--- config.mk ---
export PLATFORM = ihp-sg13g2
export DESIGN_NAME = seq_frame_sync_ctrl
export DESIGN_NICKNAME = d
export VERILOG_FILES = /design/src/rtl/seq_frame_sync_ctrl.sv
export SDC_FILE = /design/constraint.sdc
export NUM_CORES = 1
export LEC_CHECK = 0
export ABC_AREA = 1
export BUFFER_PORTS_ARGS = -buffer_cell sg13g2_buf_2
export CAP_MARGIN = 20
export CORE_MARGIN = 17
export CORE_UTILIZATION = 50
export DETAILED_ROUTE_END_ITERATION = 10
export PLACE_DENSITY = 0.77
export SLEW_MARGIN = 10
export SYNTH_ARGS = -nofsm -noshare
export SYNTH_HDL_FRONTEND = slang
export SYNTH_SLANG_ARGS = --single-unit
export TNS_END_PERCENT = 1
--- constraint.sdc ---
create_clock -name i_clk -period 2.05 [get_ports i_clk]
set_input_delay 0 -clock i_clk [delete_from_list [all_inputs] [get_ports i_clk]]
set_output_delay 0 -clock i_clk [all_outputs]
set_load 0.02 [all_outputs]
--- src/rtl/seq_frame_sync_ctrl.sv ---
`timescale 1ns/1ps
// ============================================================================
// seq_frame_sync_ctrl
// ----------------------------------------------------------------------------
// Frame-synchronisation controller sitting between an error-tolerant
// shift-register pattern detector and a downstream deframer.
//
// It programs the detector (pattern + allowed bit errors), flushes the
// detector after every reconfiguration, hunts for the sync word, confirms it
// at exact FRAME_LEN spacing, then flywheels through isolated misses while
// locked and drops lock after LOSS_N consecutive on-time misses.
//
// Ports:
//   i_clk          rising-edge clock
//   i_reset        synchronous, active-high reset
//   i_cfg_valid    configuration request
//   o_cfg_ready    configuration accept (low while flushing)
//   i_cfg_pattern  new sync pattern
//   i_cfg_tol      new allowed bit errors
//   i_bit_valid    detector consumes a stream bit this cycle
//   i_match        detector match on this valid bit
//   o_cfg_pattern  registered pattern driven to the detector
//   o_cfg_tol      registered tolerance driven to the detector
//   o_det_clear    one-cycle detector shift-register clear
//   o_state        0=HUNT 1=VERIFY 2=LOCKED 3=FLUSH
//   o_locked       high while LOCKED
//   o_frame_start  frame-start strobe, high up to and including the valid
//                  bit that carries o_bit_pos=0
//   o_bit_pos      position within the frame (0 = first bit after sync)
//   o_lock_lost    one-cycle pulse when lock is dropped
// ============================================================================
module seq_frame_sync_ctrl #(
    parameter  int PAT_LEN   = 12,
    parameter  int FRAME_LEN = 24,
    parameter  int CONFIRM_N = 2,
    parameter  int LOSS_N    = 3,
    parameter  int TOL_W     = 2,
    localparam int POS_W     = (FRAME_LEN > 1) ? $clog2(FRAME_LEN) : 1
) (
    input  logic               i_clk,
    input  logic               i_reset,
    input  logic               i_cfg_valid,
    output logic               o_cfg_ready,
    input  logic [PAT_LEN-1:0] i_cfg_pattern,
    input  logic [TOL_W-1:0]   i_cfg_tol,
    input  logic               i_bit_valid,
    input  logic               i_match,
    output logic [PAT_LEN-1:0] o_cfg_pattern,
    output logic [TOL_W-1:0]   o_cfg_tol,
    output logic               o_det_clear,
    output logic [1:0]         o_state,
    output logic               o_locked,
    output logic               o_frame_start,
    output logic [POS_W-1:0]   o_bit_pos,
    output logic               o_lock_lost
);

    localparam int FILL_W = $clog2(PAT_LEN + 1);
    localparam int CONF_W = $clog2(CONFIRM_N + 1);
    localparam int MISS_W = $clog2(LOSS_N + 1);

    localparam logic [FILL_W-1:0] FILL_LAST = FILL_W'(PAT_LEN - 1);
    localparam logic [POS_W-1:0]  POS_LAST  = POS_W'(FRAME_LEN - 1);
    localparam logic [CONF_W-1:0] CONF_LAST = CONF_W'(CONFIRM_N - 1);
    localparam logic [MISS_W-1:0] MISS_LAST = MISS_W'(LOSS_N - 1);

    typedef enum logic [1:0] {
        ST_HUNT   = 2'd0,
        ST_VERIFY = 2'd1,
        ST_LOCKED = 2'd2,
        ST_FLUSH  = 2'd3
    } state_t;

    state_t              r_state;
    logic [FILL_W-1:0]   r_fill;
    logic [POS_W-1:0]    r_bit_pos;
    logic [CONF_W-1:0]   r_confirm;
    logic [MISS_W-1:0]   r_miss;
    logic [PAT_LEN-1:0]  r_pattern;
    logic [TOL_W-1:0]    r_tol;
    logic                r_det_clear;
    logic                r_frame_start;
    logic                r_lock_lost;

    // Config is refused only while flushing, so a reprogram cannot restart
    // the flush it is waiting on.
    logic w_cfg_fire;
    logic w_on_time;

    assign w_cfg_fire = i_cfg_valid && (r_state != ST_FLUSH);
    // Only the last position of the frame carries a sync verdict.
    assign w_on_time  = (r_bit_pos == POS_LAST);

    // NOTE: sequential state uses non-blocking assignments only, so every
    // right-hand side sees the pre-edge value regardless of statement order.
    always_ff @(posedge i_clk) begin
        if (i_reset) begin
            r_state       <= ST_FLUSH;
            r_fill        <= '0;
            r_bit_pos     <= '0;
            r_confirm     <= '0;
            r_miss        <= '0;
            r_pattern     <= '1;
            r_tol         <= '0;
            r_det_clear   <= 1'b1;
            r_frame_start <= 1'b0;
            r_lock_lost   <= 1'b0;
        end else begin
            r_det_clear <= 1'b0;
            r_lock_lost <= 1'b0;

            if (w_cfg_fire) begin
                // Reconfiguration beats any simultaneous on-time slot.
                r_pattern     <= i_cfg_pattern;
                r_tol         <= i_cfg_tol;
                r_det_clear   <= 1'b1;
                r_lock_lost   <= (r_state == ST_LOCKED);
                r_state       <= ST_FLUSH;
                r_fill        <= '0;
                r_bit_pos     <= '0;
                r_confirm     <= '0;
                r_miss        <= '0;
                r_frame_start <= 1'b0;
            end else if (i_bit_valid) begin
                // The strobe is consumed by this valid bit; a new sync
                // verdict below may re-arm it for the next one.
                r_frame_start <= 1'b0;

                case (r_state)
                    ST_FLUSH: begin
                        // Matches are meaningless until the detector holds
                        // PAT_LEN genuine stream bits.
                        if (r_fill == FILL_LAST) begin
                            r_fill  <= '0;
                            r_state <= ST_HUNT;
                        end else begin
                            r_fill <= r_fill + FILL_W'(1);
                        end
                    end

                    ST_HUNT: begin
                        if (i_match) begin
                            r_state       <= ST_VERIFY;
                            r_bit_pos     <= '0;
                            r_confirm     <= CONF_W'(1);
                            r_frame_start <= 1'b1;
                        end
                    end

                    ST_VERIFY: begin
                        if (w_on_time) begin
                            r_bit_pos <= '0;
                            if (i_match) begin
                                r_frame_start <= 1'b1;
                                if (r_confirm == CONF_LAST) begin
                                    r_state   <= ST_LOCKED;
                                    r_confirm <= '0;
                                    r_miss    <= '0;
                                end else begin
                                    r_confirm <= r_confirm + CONF_W'(1);
                                end
                            end else begin
                                r_state   <= ST_HUNT;
                                r_confirm <= '0;
                            end
                        end else begin
                            r_bit_pos <= r_bit_pos + POS_W'(1);
                        end
                    end

                    ST_LOCKED: begin
                        if (w_on_time) begin
                            r_bit_pos <= '0;
                            if (i_match) begin
                                r_miss        <= '0;
                                r_frame_start <= 1'b1;
                            end else if (r_miss == MISS_LAST) begin
                                r_state     <= ST_HUNT;
                                r_miss      <= '0;
                                r_lock_lost <= 1'b1;
                            end else begin
                                // Flywheel: keep framing through an
                                // isolated missed sync word.
                                r_miss        <= r_miss + MISS_W'(1);
                                r_frame_start <= 1'b1;
                            end
                        end else begin
                            r_bit_pos <= r_bit_pos + POS_W'(1);
                        end
                    end
                endcase
            end
        end
    end

    assign o_cfg_ready   = (r_state != ST_FLUSH);
    assign o_cfg_pattern = r_pattern;
    assign o_cfg_tol     = r_tol;
    assign o_det_clear   = r_det_clear;
    assign o_state       = r_state;
    assign o_locked      = (r_state == ST_LOCKED);
    assign o_frame_start = r_frame_start;
    assign o_bit_pos     = r_bit_pos;
    assign o_lock_lost   = r_lock_lost;

endmodule

# Word-level counts from Yosys, hierarchy flattened
# Index checks and enable logic that the tools add are counted.
[op_classes] addsub=4 n_eq_ne=17 n_mux=37 n_reduce_logical=12
[ops] operator="2-bit two-way mux" n=17
[ops] operator="2-bit inequality test, second input constant" n=7
[ops] operator="1-bit two-way mux" n=12
[ops] operator="5-bit two-way mux" n=2
[ops] operator="5-bit one-hot mux with 2 select lines" n=1
[ops] operator="2-bit one-hot mux with 2 select lines" n=2
[ops] operator="2-bit one-hot mux with 4 select lines" n=1
[ops] operator="8-bit AND reduction" n=1
[ops] operator="2-bit == test, second input constant" n=3
[ops] operator="6-bit AND reduction" n=1
[ops] operator="2-bit nonzero test" n=3
[ops] operator="5-bit by 1-bit adder with 5-bit output, second input constant" n=1
[ops] operator="5-bit == test, second input constant" n=1
[ops] operator="2-bit by 1-bit adder with 2-bit output, second input constant" n=2
[ops] operator="4-bit by 1-bit adder with 4-bit output, second input constant" n=1
[ops] operator="2-bit by 1-bit == test with 1-bit output, second input constant" n=2
[ops] operator="4-bit == test, second input constant" n=1
[ops] operator="4-bit two-way mux" n=1
[ops] operator="2-bit by 1-bit inequality test with 1-bit output, second input constant" n=2
[ops] operator="4-bit AND reduction" n=1
[ops] operator="2-bit OR reduction" n=2
[ops] operator="3-bit inequality test, second input constant" n=1
[ops] operator="1-bit one-hot mux with 3 select lines" n=1
[ops] operator="3-bit AND reduction" n=1
[ops] operator="3 further kinds" n=3
[word_totals] regBits=32 out_inout_bits=26 word_cells=80

# Logic depth before layout (Yosys ltp)
# Gate-level depths: netlist of run 1.
[logic_depth] word_depth=7 mapped_depth=9 depth_no_buf=9

# Worst setup path after synthesis of run 1
# Ideal clock, no wire load.
[synth_timing] path_type="reg-to-reg" from="register r_state[0] (netlist: o_state[0])" to="register r_bit_pos[3] (netlist: o_bit_pos[3])" setup_time_ns=0.127 arrival_ns=0.890 path_slack_ns=1.033 path_stages_with_launch=8 n_path_buf=1 synth_period_minus_slack_ns=1.017 path_cell_list="dfrbpq_1 nand2_2 nand2_2 nor2_2 nor2_2 buf_8 o21ai_1 nor3_2"
[synth_between] word_cells_on_any_way=11 classes_between="eq/ne: 4; mux: 1; reduce/logical: 6"
[synth_rtl] element="start, declared" line_no="74" source="state_t r_state;"
[synth_rtl] element="start signal, assigned" line_no="98" source="r_state <= ST_FLUSH;"
[synth_rtl] element="start signal, assigned" line_no="118" source="r_state <= ST_FLUSH;"
[synth_rtl] element="start signal, assigned" line_no="135" source="r_state <= ST_HUNT;"
[synth_rtl] element="2-bit inequality test"
[synth_rtl] element="via o_cfg_ready" line_no="43" source="output logic o_cfg_ready,"
[synth_rtl] element="1-bit logical AND" line_no="90" source="assign w_cfg_fire = i_cfg_valid && (r_state != ST_FLUSH);"
[synth_rtl] element="2-bit OR reduction (no source line)"
[synth_rtl] element="end signal, assigned" line_no="167" source="r_bit_pos <= r_bit_pos + POS_W'(1);"
[synth_rtl] element="end signal, assigned" line_no="188" source="r_bit_pos <= r_bit_pos + POS_W'(1);"
[synth_rtl] element="end, declared" line_no="76" source="logic [POS_W-1:0] r_bit_pos;"
# The timed path passes the listed nets, and every way through them passes these cells.
# A chain may end at the register's enable or synchronous reset.

# Final worst setup path of run 1
[layout_timing] from="register r_bit_pos[0] (netlist: o_bit_pos[0])" to="register r_lock_lost (netlist: o_lock_lost)"
[layout_between] elab_chain_len=5
[layout_lines] element="5-bit == test" line_no="92" source="assign w_on_time = (r_bit_pos == POS_LAST);"
[layout_lines] element="1-bit two-way mux" line_no="172" source="if (w_on_time) begin"
[layout_lines] element="1-bit two-way mux" line_no="129" source="case (r_state)"
[layout_lines] element="1-bit two-way mux" line_no="124" source="end else if (i_bit_valid) begin"
[layout_lines] element="1-bit two-way mux" line_no="112" source="if (w_cfg_fire) begin"
[layout_lines] element="end signal, assigned" line_no="117" source="r_lock_lost <= (r_state == ST_LOCKED);"
[layout_lines] element="end, declared" line_no="83" source="logic r_lock_lost;"
# Every way passes these cells.

==> results.tsv, run 1 <==
metric	value	unit
drv_fanout	0	
period_needed	1.33	ns
fin_crit_sh	0.651	
min_to	o_bit_pos[0]	
hold_depth	3	
synth.avg_cell_area	15.2	µm²
tightest_slew	0.189	ns
fmaxAchievable	0.750	GHz
hold_path.startpoint	i_bit_valid	
clk_pin_slew	0.04	ns
n_fill_cell	279	
worstSkewPairLatency	0.22	ns
slowest_stage	dlygate4sd3_1	
drv_cap	0	
worstRegToRegCells	7	
htree_num_levels	3	
p_per_area	330	mW/mm²
synth_comb_area_leader	simple AND/OR/NAND/NOR gates	
hold_buffers	16	
synth-seq-cells	32	
irDropWorstVdd	2.81	mV
regToRegSetupSlack	0.72	ns
outcome	finished clean	
critical_path_class	register to register	
r2r-start	o_bit_pos[0]	
hold_violations	0	
syn2layout_area_growth	34.6	%
dieArea	0.0120	mm²
drtIter0Drc	62	
layout.nets	310	
track_usage	0.0672	
io_buffers	44	
clockBufferDepth	2	
yosys.area_share.simple	0.246	
cp_cell_sequence	nand2_2 -> nor2b_2 -> nand3_1 -> nor2_2 -> a21oi_1 -> nor3_1 -> dlygate4sd3_1	
synth_compound_area_frac	0.0929	
grt_max_degree	9	
end_kind	register	
gp_routability_congestion	0.491	
syn-cell-area	0.00287	mm²
grt_pass1_vias	1493	
rsz0062_at_grt	false	
drc	0	
worstReg2RegEnd	o_lock_lost	
synth_xor_xnor_area_share	0	
io_pins	45	
p_leak	117	nW
setup_slack	0.716	ns
cts_root_buffer	buf_4	
drt_pass1_iterations	4	
route.final.wire_length	5.32	mm
crit_path_max_fanout	4	
crit_arrival	1.44	ns
core_area	0.00541	mm²
finClkSkew	0.00374	ns
drive_gt1_frac	0.253	
cpPeakStageDelay	0.39	ns
cts_tree	built	
cp.required	2.15	ns
slew_violations	0	
grt_pass1_wl	8.85	mm
critPathTopFamily	simple AND/OR/NAND/NOR gates	
clock_sinks	32	
setup_violations	0	
seq_area_frac_synth	0.547	
cts-resized-gates	0	
antenna_found_initial	0	
dp_worst_setup_slack	0.859	ns
cp_num_buf_inv	1	
holdCritPathClass	input port to register	
num_vias	1352	
synth_cell_types	23	
cts_inserted_buffers	9	
wl_per_cell	18.4	µm
synth_mux_area_frac	0	
p_total	1.27	mW
syn-instance-count	188	
via_per_inst	4.68	
slew_headroom	0.925	
diodes	0	
die_h	110	µm
grt.overflow.total	0	
post-cts-setup-buffers	0	
std_cell_rows	19	
initial_core_util	0.530	
setup-tns-final	0	ns
dp_hpwl	4.05	mm
startpoint_type	register	
drtAntennaViolNets	0	
ys_warn_count	1	
tap_cells	0	
die_x	110	µm
==> worst reg2reg max path, stage by stage (launching register included) <==
cell and delay (ns):
dfrbpq_1 0.22, nand2_2 0.07, nor2b_2 0.07, nand3_1 0.16, nor2_2 0.12, a21oi_1 0.08, nor3_1 0.09, dlygate4sd3_1 0.39
==> cell type report <==
type | instances | area, µm² | share of cell area
repair buffers | 64 | 689 | 0.179
inverters | 47 | 265 | 0.0687
clock buffers | 9 | 131 | 0.0339
flip-flops and latches | 32 | 1570 | 0.406
tie cells | 32 | 232 | 0.0602
multi-input cells | 105 | 973 | 0.252
==> stage by stage <==
stage	instances	hold WS [ns]	util	cell area (µm²)
3_5_place_dp	264	0.169	0.640	3470
6_report	289	0.0190	0.713	3860
3_3_place_gp	264	0.171	0.640	3470
5_1_grt	289	0.0134	0.713	3860
4_1_cts	289	0.00206	0.713	3860
2_1_floorplan	219	0.0587	-	3090
==> flip-flops by register name (all words and copies together), names as in the netlist <==
signal and count:
o_cfg_pattern 12, o_bit_pos 5, r_fill 4, o_cfg_tol 2, o_state 2, r_confirm 2, r_miss 2, o_det_clear 1
o_frame_start 1, o_lock_lost 1
==> report_power, final <==
| group | switching [mW] | total [mW] | internal [mW] |
|---|---|---|---|
| combinational | 0.0724 | 0.129 | 0.0568 |
| clock | 0.137 | 0.296 | 0.160 |
| sequential | 0.0105 | 0.848 | 0.837 |
==> metal layers <==
layer / GRT usage / up-vias / wire length (µm)
Metal4: 0 / 0 / 21
Metal2: 0.188 / 564 / 3160
Metal3: 0.0935 / 6 / 2140
Metal1: - / 782 / -
Metal5: 0 / - / 0
==> how the worst max path moves through the flow <==
stage / slack [ns] / start / end / depth (start not counted)
after floorplan: 1.03 / o_state[0] / o_bit_pos[3] / 7
after global placement: 0.94 / o_state[0] / o_bit_pos[3] / 7
after detailed placement: 0.86 / o_state[0] / o_bit_pos[3] / 7
after CTS: 0.74 / o_bit_pos[0] / o_lock_lost / 7
after global routing: 0.58 / o_bit_pos[0] / o_lock_lost / 7
final: 0.72 / o_bit_pos[0] / o_lock_lost / 7
==> cell usage in the layout (no fill, tap or decap) <==
cell type	n
nand2b_1	2
a21oi_1	10
nand2_1	15
nor4_1	2
nor3_1	6
and2_1	1
nor2b_2	1
tiehi	32
buf_4	9
inv_1	44
nor2_1	21
or2_1	1
buf_1	4
inv_4	1
dlygate4sd3_1	16
a22oi_1	12
inv_2	2
buf_2	44
nor3_2	5
nand2_2	5
nor2b_1	6
o21ai_1	5
nor2_2	6
dfrbpq_1	32
nand3_1	7
==> cells by family (layout without fill, tap and decap cells) <==
kind of cell,after synthesis,after routing
AO/OA/AOI/OAI,27,27
buffers and inverters,50,120
flip-flops,32,32
other,1,32
AND/OR/NAND/NOR,78,78
==> cells in the mapped netlist <==
cell | n | share of area
a21oi_1 | 10 | 0.032
a22oi_1 | 12 | 0.045
and2_1 | 1 | 0.0032
buf_1 | 1 | 0.0025
buf_8 | 2 | 0.016
dfrbpq_1 | 32 | 0.55
inv_1 | 44 | 0.084
inv_2 | 2 | 0.0051
inv_4 | 1 | 0.0038
nand2_1 | 15 | 0.038
nand2_2 | 5 | 0.019
nand2b_1 | 2 | 0.0063
nand3_1 | 7 | 0.022
nor2_1 | 21 | 0.053
nor2_2 | 6 | 0.023
nor2b_1 | 6 | 0.019
nor2b_2 | 1 | 0.0044
nor3_1 | 6 | 0.019
nor3_2 | 5 | 0.028
nor4_1 | 2 | 0.0076
o21ai_1 | 5 | 0.016
or2_1 | 1 | 0.0032
tiehi | 1 | 0.0025
Note: power is estimated with default switching activity, not from simulation.
==> inputs of run 2 (changes only) <==
==> constraint.sdc (replaced) <==
create_clock -name i_clk -period 1.3 [get_ports i_clk]
set_input_delay 0 -clock i_clk [delete_from_list [all_inputs] [get_ports i_clk]]
set_output_delay 0 -clock i_clk [all_outputs]
set_load 0.02 [all_outputs]
==> run 2 against run 1 <==
Effect of this change: sequential cell count unchanged; clock power up 55%; critical path depth unchanged.
==> results.tsv, run 2 (synthesis results as in run 1) <==
metric	value	unit
outcome	finished clean	
slowest_stage	dfrbpq_1	
via_per_inst	4.71	
finClkSkew	0.00300	ns
clock_sinks	32	
crit_path_max_fanout	8	
largest_reg_flops	12	
clockBufferDepth	2	
cts_tree	built	
fin_crit_sh	0.818	
cp.required	1.39	ns
holdCritPathClass	input port to register	
end_kind	register	
worstSetupStartpoint	o_state[0]	
setup-tns-final	0	ns
worstReg2RegEnd	o_cfg_tol[1]	
num_vias	1371	
die_x	110	µm
tightest_slew	0.184	ns
irDropWorstVdd	4.52	mV
cp_num_cells	7	
hold_depth	3	
slew_violations	0	
grt_pass1_vias	1434	
hold_violations	0	
drv_cap	0	
route.final.wire_length	5.16	mm
drc	0	
rsz0062_at_grt	false	
track_usage	0.0642	
cts_inserted_buffers	9	
dp_worst_setup_slack	0.235	ns
die_h	110	µm
p_leak	117	nW
startpoint_type	register	
drv_fanout	0	
cts_root_buffer	buf_4	
layout.nets	312	
io_buffers	44	
htree_num_levels	3	
regToRegSetupSlack	0.24	ns
clk_pin_slew	0.04	ns
post-cts-setup-buffers	0	
antenna_found_initial	0	
period_needed	1.06	ns
drtAntennaViolNets	0	
setup_slack	0.236	ns
worstSkewPairLatency	0.21	ns
cpPeakStageDelay	0.24	ns
most-common-layout-cells	44 x inv_1, 44 x buf_2, 32 x dfrbpq_1, 32 x tiehi, 21 x nor2_1	
grt_pass1_wl	8.45	mm
cp_cell_sequence	nand2_2 -> nand2_2 -> nor2_2 -> buf_1 -> buf_1 -> inv_1 -> o21ai_1	
grt.overflow.total	0	
drtIter0Drc	63	
grt_max_degree	9	
cp_num_buf_inv	3	
dp_hpwl	4.00	mm
worstRegToRegCells	7	
diodes	0	
syn2layout_area_growth	35.1	%
io_pins	45	
core_area	0.00541	mm²
gp_routability_congestion	0.496	
cts-resized-gates	0	
fmaxAchievable	0.940	GHz
wl_per_cell	17.7	µm
dieArea	0.0120	mm²
crit_end	o_cfg_tol[1]	
tap_cells	0	
std_cell_rows	19	
initial_core_util	0.530	
crit_arrival	1.15	ns
slew_headroom	0.926	
drive_gt1_frac	0.251	
p_per_area	517	mW/mm²
critical_path_class	register to register	
critPathTopFamily	buffers and inverters	
drt_pass1_iterations	4	
r2r-start	o_state[0]	
setup_violations	0	
run 2: final cells by class:
class,instances,area (µm²)
flip-flops and latches,32,1570
multi-input cells,105,973
inverters,47,265
fillers,277,1540
tie cells,32,232
repair buffers,66,704
clock buffers,9,131
run 2: worst min-delay path by stage:
| stage | from | end | slack [ns] |
|---|---|---|---|
| finish | i_bit_valid | o_bit_pos[0] | 0.03 |
| detailed placement | i_reset | o_lock_lost | 0.17 |
| floorplan | i_reset | o_lock_lost | 0.06 |
| CTS | i_bit_valid | o_bit_pos[0] | 0.01 |
| global route | i_bit_valid | o_bit_pos[0] | 0.02 |
| global placement | i_reset | o_lock_lost | 0.17 |
run 2: metal layers:
metal	wire length [µm]	part of all wire	global-route usage	up-vias
Metal2	2920	0.57	0.168	582
Metal4	7	0.0014	0	0
Metal1	-	-	-	785
Metal5	0	0	0	-
Metal3	2240	0.43	0.0979	4
run 2: repair_timing:
| item | CTS | global route |
|---|---|---|
| hold buffers | 16 | 0 |
| endpoints found under the hold margin | 15 | 0 |
| setup endpoints to repair | 0 | 0 |
run 2: stage by stage:
stage / power (mW) / util / cells / instance area [µm²] / hold WS [ns]
floorplan: 1.46 / - / 219 / 3090 / 0.0587
global placement: 1.52 / 0.643 / 266 / 3480 / 0.169
detailed placement: 1.52 / 0.643 / 266 / 3480 / 0.172
CTS: 2.02 / 0.715 / 291 / 3870 / 0.0121
global route: 2.08 / 0.715 / 291 / 3870 / 0.0157
finish: 2.00 / 0.715 / 291 / 3870 / 0.0280
run 2: power by group:
part / internal (mW) / switching [mW]
clock: 0.252 / 0.207
combinational: 0.0914 / 0.115
sequential: 1.32 / 0.0159
total: 1.66 / 0.338
run 2: tightest hold or removal path, stage by stage:
cell,delay [ns]
buf_2,0.08
a21oi_1,0.08
nor3_1,0.04
==> inputs of run 3 (changes only) <==
--- a/config.mk
+++ b/config.mk
@@ -9,7 +9,7 @@
 export BUFFER_PORTS_ARGS = -buffer_cell sg13g2_buf_2
 export CAP_MARGIN = 20
 export CORE_MARGIN = 17
-export CORE_UTILIZATION = 50
+export CORE_UTILIZATION = 48
 export DETAILED_ROUTE_END_ITERATION = 10
 export PLACE_DENSITY = 0.77
 export SLEW_MARGIN = 10
==> constraint.sdc (replaced) <==
create_clock -name i_clk -period 0.9 [get_ports i_clk]
set_input_delay 0 -clock i_clk [delete_from_list [all_inputs] [get_ports i_clk]]
set_output_delay 0 -clock i_clk [all_outputs]
set_load 0.02 [all_outputs]
==> run 3 against run 2 <==
Effect of this change: the flow now finishes with violations (setup timing); power up 54%; maximum frequency up 13%; design area up 11%; critical endpoint is now o_state[1]; non-clock buffer count up 37; clock power up 73%; die area up 2.9%; setup slack worse by 0.28 ns; count of clock-buffer cells in the layout up 7; cell count up 15%; sequential share of layout area down 3.9 points; global-route usage up 0.70 points.
==> results.tsv, run 3 (synthesis results as in run 1) <==
metric	value	unit
holdCritPathClass	input port to register	
setup_violations	13	
clock_sinks	32	
final_cell_area	0.00431	mm²
violations	setup timing	
via_per_inst	4.79	
p_leak	105	nW
hold_path.startpoint	i_bit_valid	
worstReg2RegEnd	o_state[1]	
hold_violations	0	
min_to	o_bit_pos[0]	
worstRegToRegCells	9	
die_x	111	µm
period_needed	0.940	ns
irDropWorstVdd	5.19	mV
rsz0062_at_grt	true	
clockBufferDepth	2	
std_cell_rows	19	
diodes	0	
mostFrequentLayoutCell	buf_2	
p_total	3.08	mW
grt_pass1_vias	1627	
hold_depth	3	
p_per_area	716	mW/mm²
largest_reg_flops	12	
drtIter0Drc	85	
io_buffers	44	
metal3_length	2.38	mm
io_pins	45	
initial_core_util	0.520	
crit_arrival	1.04	ns
slew_violations	0	
htree_num_levels	3	
drc	0	
drtAntennaViolNets	0	
cts_inserted_buffers	9	
end_kind	register	
drv_fanout	0	
slew_headroom	0.936	
n_fill_cell	241	
core_area	0.00552	mm²
wl_per_cell	18.1	µm
grt.overflow.total	0	
finClkSkew	0.00431	ns
tightest_slew	0.161	ns
dieArea	0.0124	mm²
cp.required	1.00	ns
drv_cap	0	
r2r-start	o_state[1]	
crit_path_max_fanout	5	
worstSkewPairLatency	0.22	ns
critical_path_class	register to register	
route.final.wire_length	6.07	mm
clk_pin_slew	0.04	ns
antenna_found_initial	0	
drive_gt1_frac	0.299	
dp_hpwl	4.32	mm
syn2layout_area_growth	50.3	%
placed_area	0.00369	mm²
tap_cells	0	
num_vias	1605	
wl_metal4	154	µm
startpoint_type	register	
most-common-layout-cells	50 x buf_2, 43 x inv_1, 41 x buf_1	
setup_slack	-0.0400	ns
track_usage	0.0712	
grt_pass1_wl	9.49	mm
die_h	111	µm
outcome	finished, violations left	
fin_crit_sh	1.04	
grt_max_degree	9	
fmaxAchievable	1.06	GHz
drt_pass1_iterations	4	
layout.nets	349	
wl_metal2	3.53	mm
cts_tree	built	
gp_routability_congestion	0.476	
regToRegSetupSlack	-0.04	ns
cts_root_buffer	buf_4	
[run 3: routing by layer]
layer | up-vias | GRT usage | share of wire
Metal5 | - | 0 | 0
Metal2 | 710 | 0.197 | 0.58
Metal3 | 29 | 0.0988 | 0.39
Metal4 | 0 | 0.00194 | 0.025
Metal1 | 866 | - | -
[run 3: worst max path at each step]
stage,from,endpoint,slack (ns),cells after the start
after floorplan,o_state[0],o_bit_pos[3],-0.04,7
after global placement,o_state[0],o_bit_pos[4],-0.03,7
after detailed placement,o_state[1],o_cfg_pattern[10],-0.06,6
after CTS,o_bit_pos[1],r_miss[0],-0.05,9
after global routing,o_state[1],o_state[1],-0.13,9
final,o_state[1],o_state[1],-0.04,9
[run 3: power by group]
part | switching [mW] | internal [mW]
logic | 0.189 | 0.171
clock network | 0.342 | 0.452
registers | 0.0214 | 1.91
[run 3: repair_timing]
item	CTS	global route
endpoints found under the setup margin	23	32
resized for setup	8	17
hold buffers	16	0
setup buffers	0	10
endpoints found under the hold margin	15	0
pin swaps	1	8
[run 3: layout make-up]
class                           count  area [µm²]  share of cell area
Timing Repair Buffer              103        1010               0.235
Clock buffer                       16         181              0.0421
Multi-Input combinational cell    105        1040               0.241
Sequential cell                    32        1570               0.366
Tie cell                           32         232              0.0539
Inverter                           47         267              0.0619
[run 3: through the flow]
step	setup WS, ns	util	hold slack (ns)	instances	TNS [ns]
detailed placement	-0.0573	0.669	0.171	293	-0.407
floorplan	-0.0366	-	0.0587	219	-0.438
global route	-0.135	0.781	0.0572	335	-1.92
finish	-0.0400	0.781	0.0509	335	-0.234
CTS	-0.0505	0.754	0.0269	325	-0.236
global placement	-0.0252	0.669	0.172	293	-0.0751
[run 3: worst max-delay path, stage by stage (launching register included)]
cell and delay [ns]:
dfrbpq_2 0.21, nor2_1 0.06, nand2_1 0.06, nand2_2 0.07, buf_1 0.08, nor2_1 0.06
nand2_1 0.07, or2_1 0.12, nand2_1 0.04, nand2_1 0.05
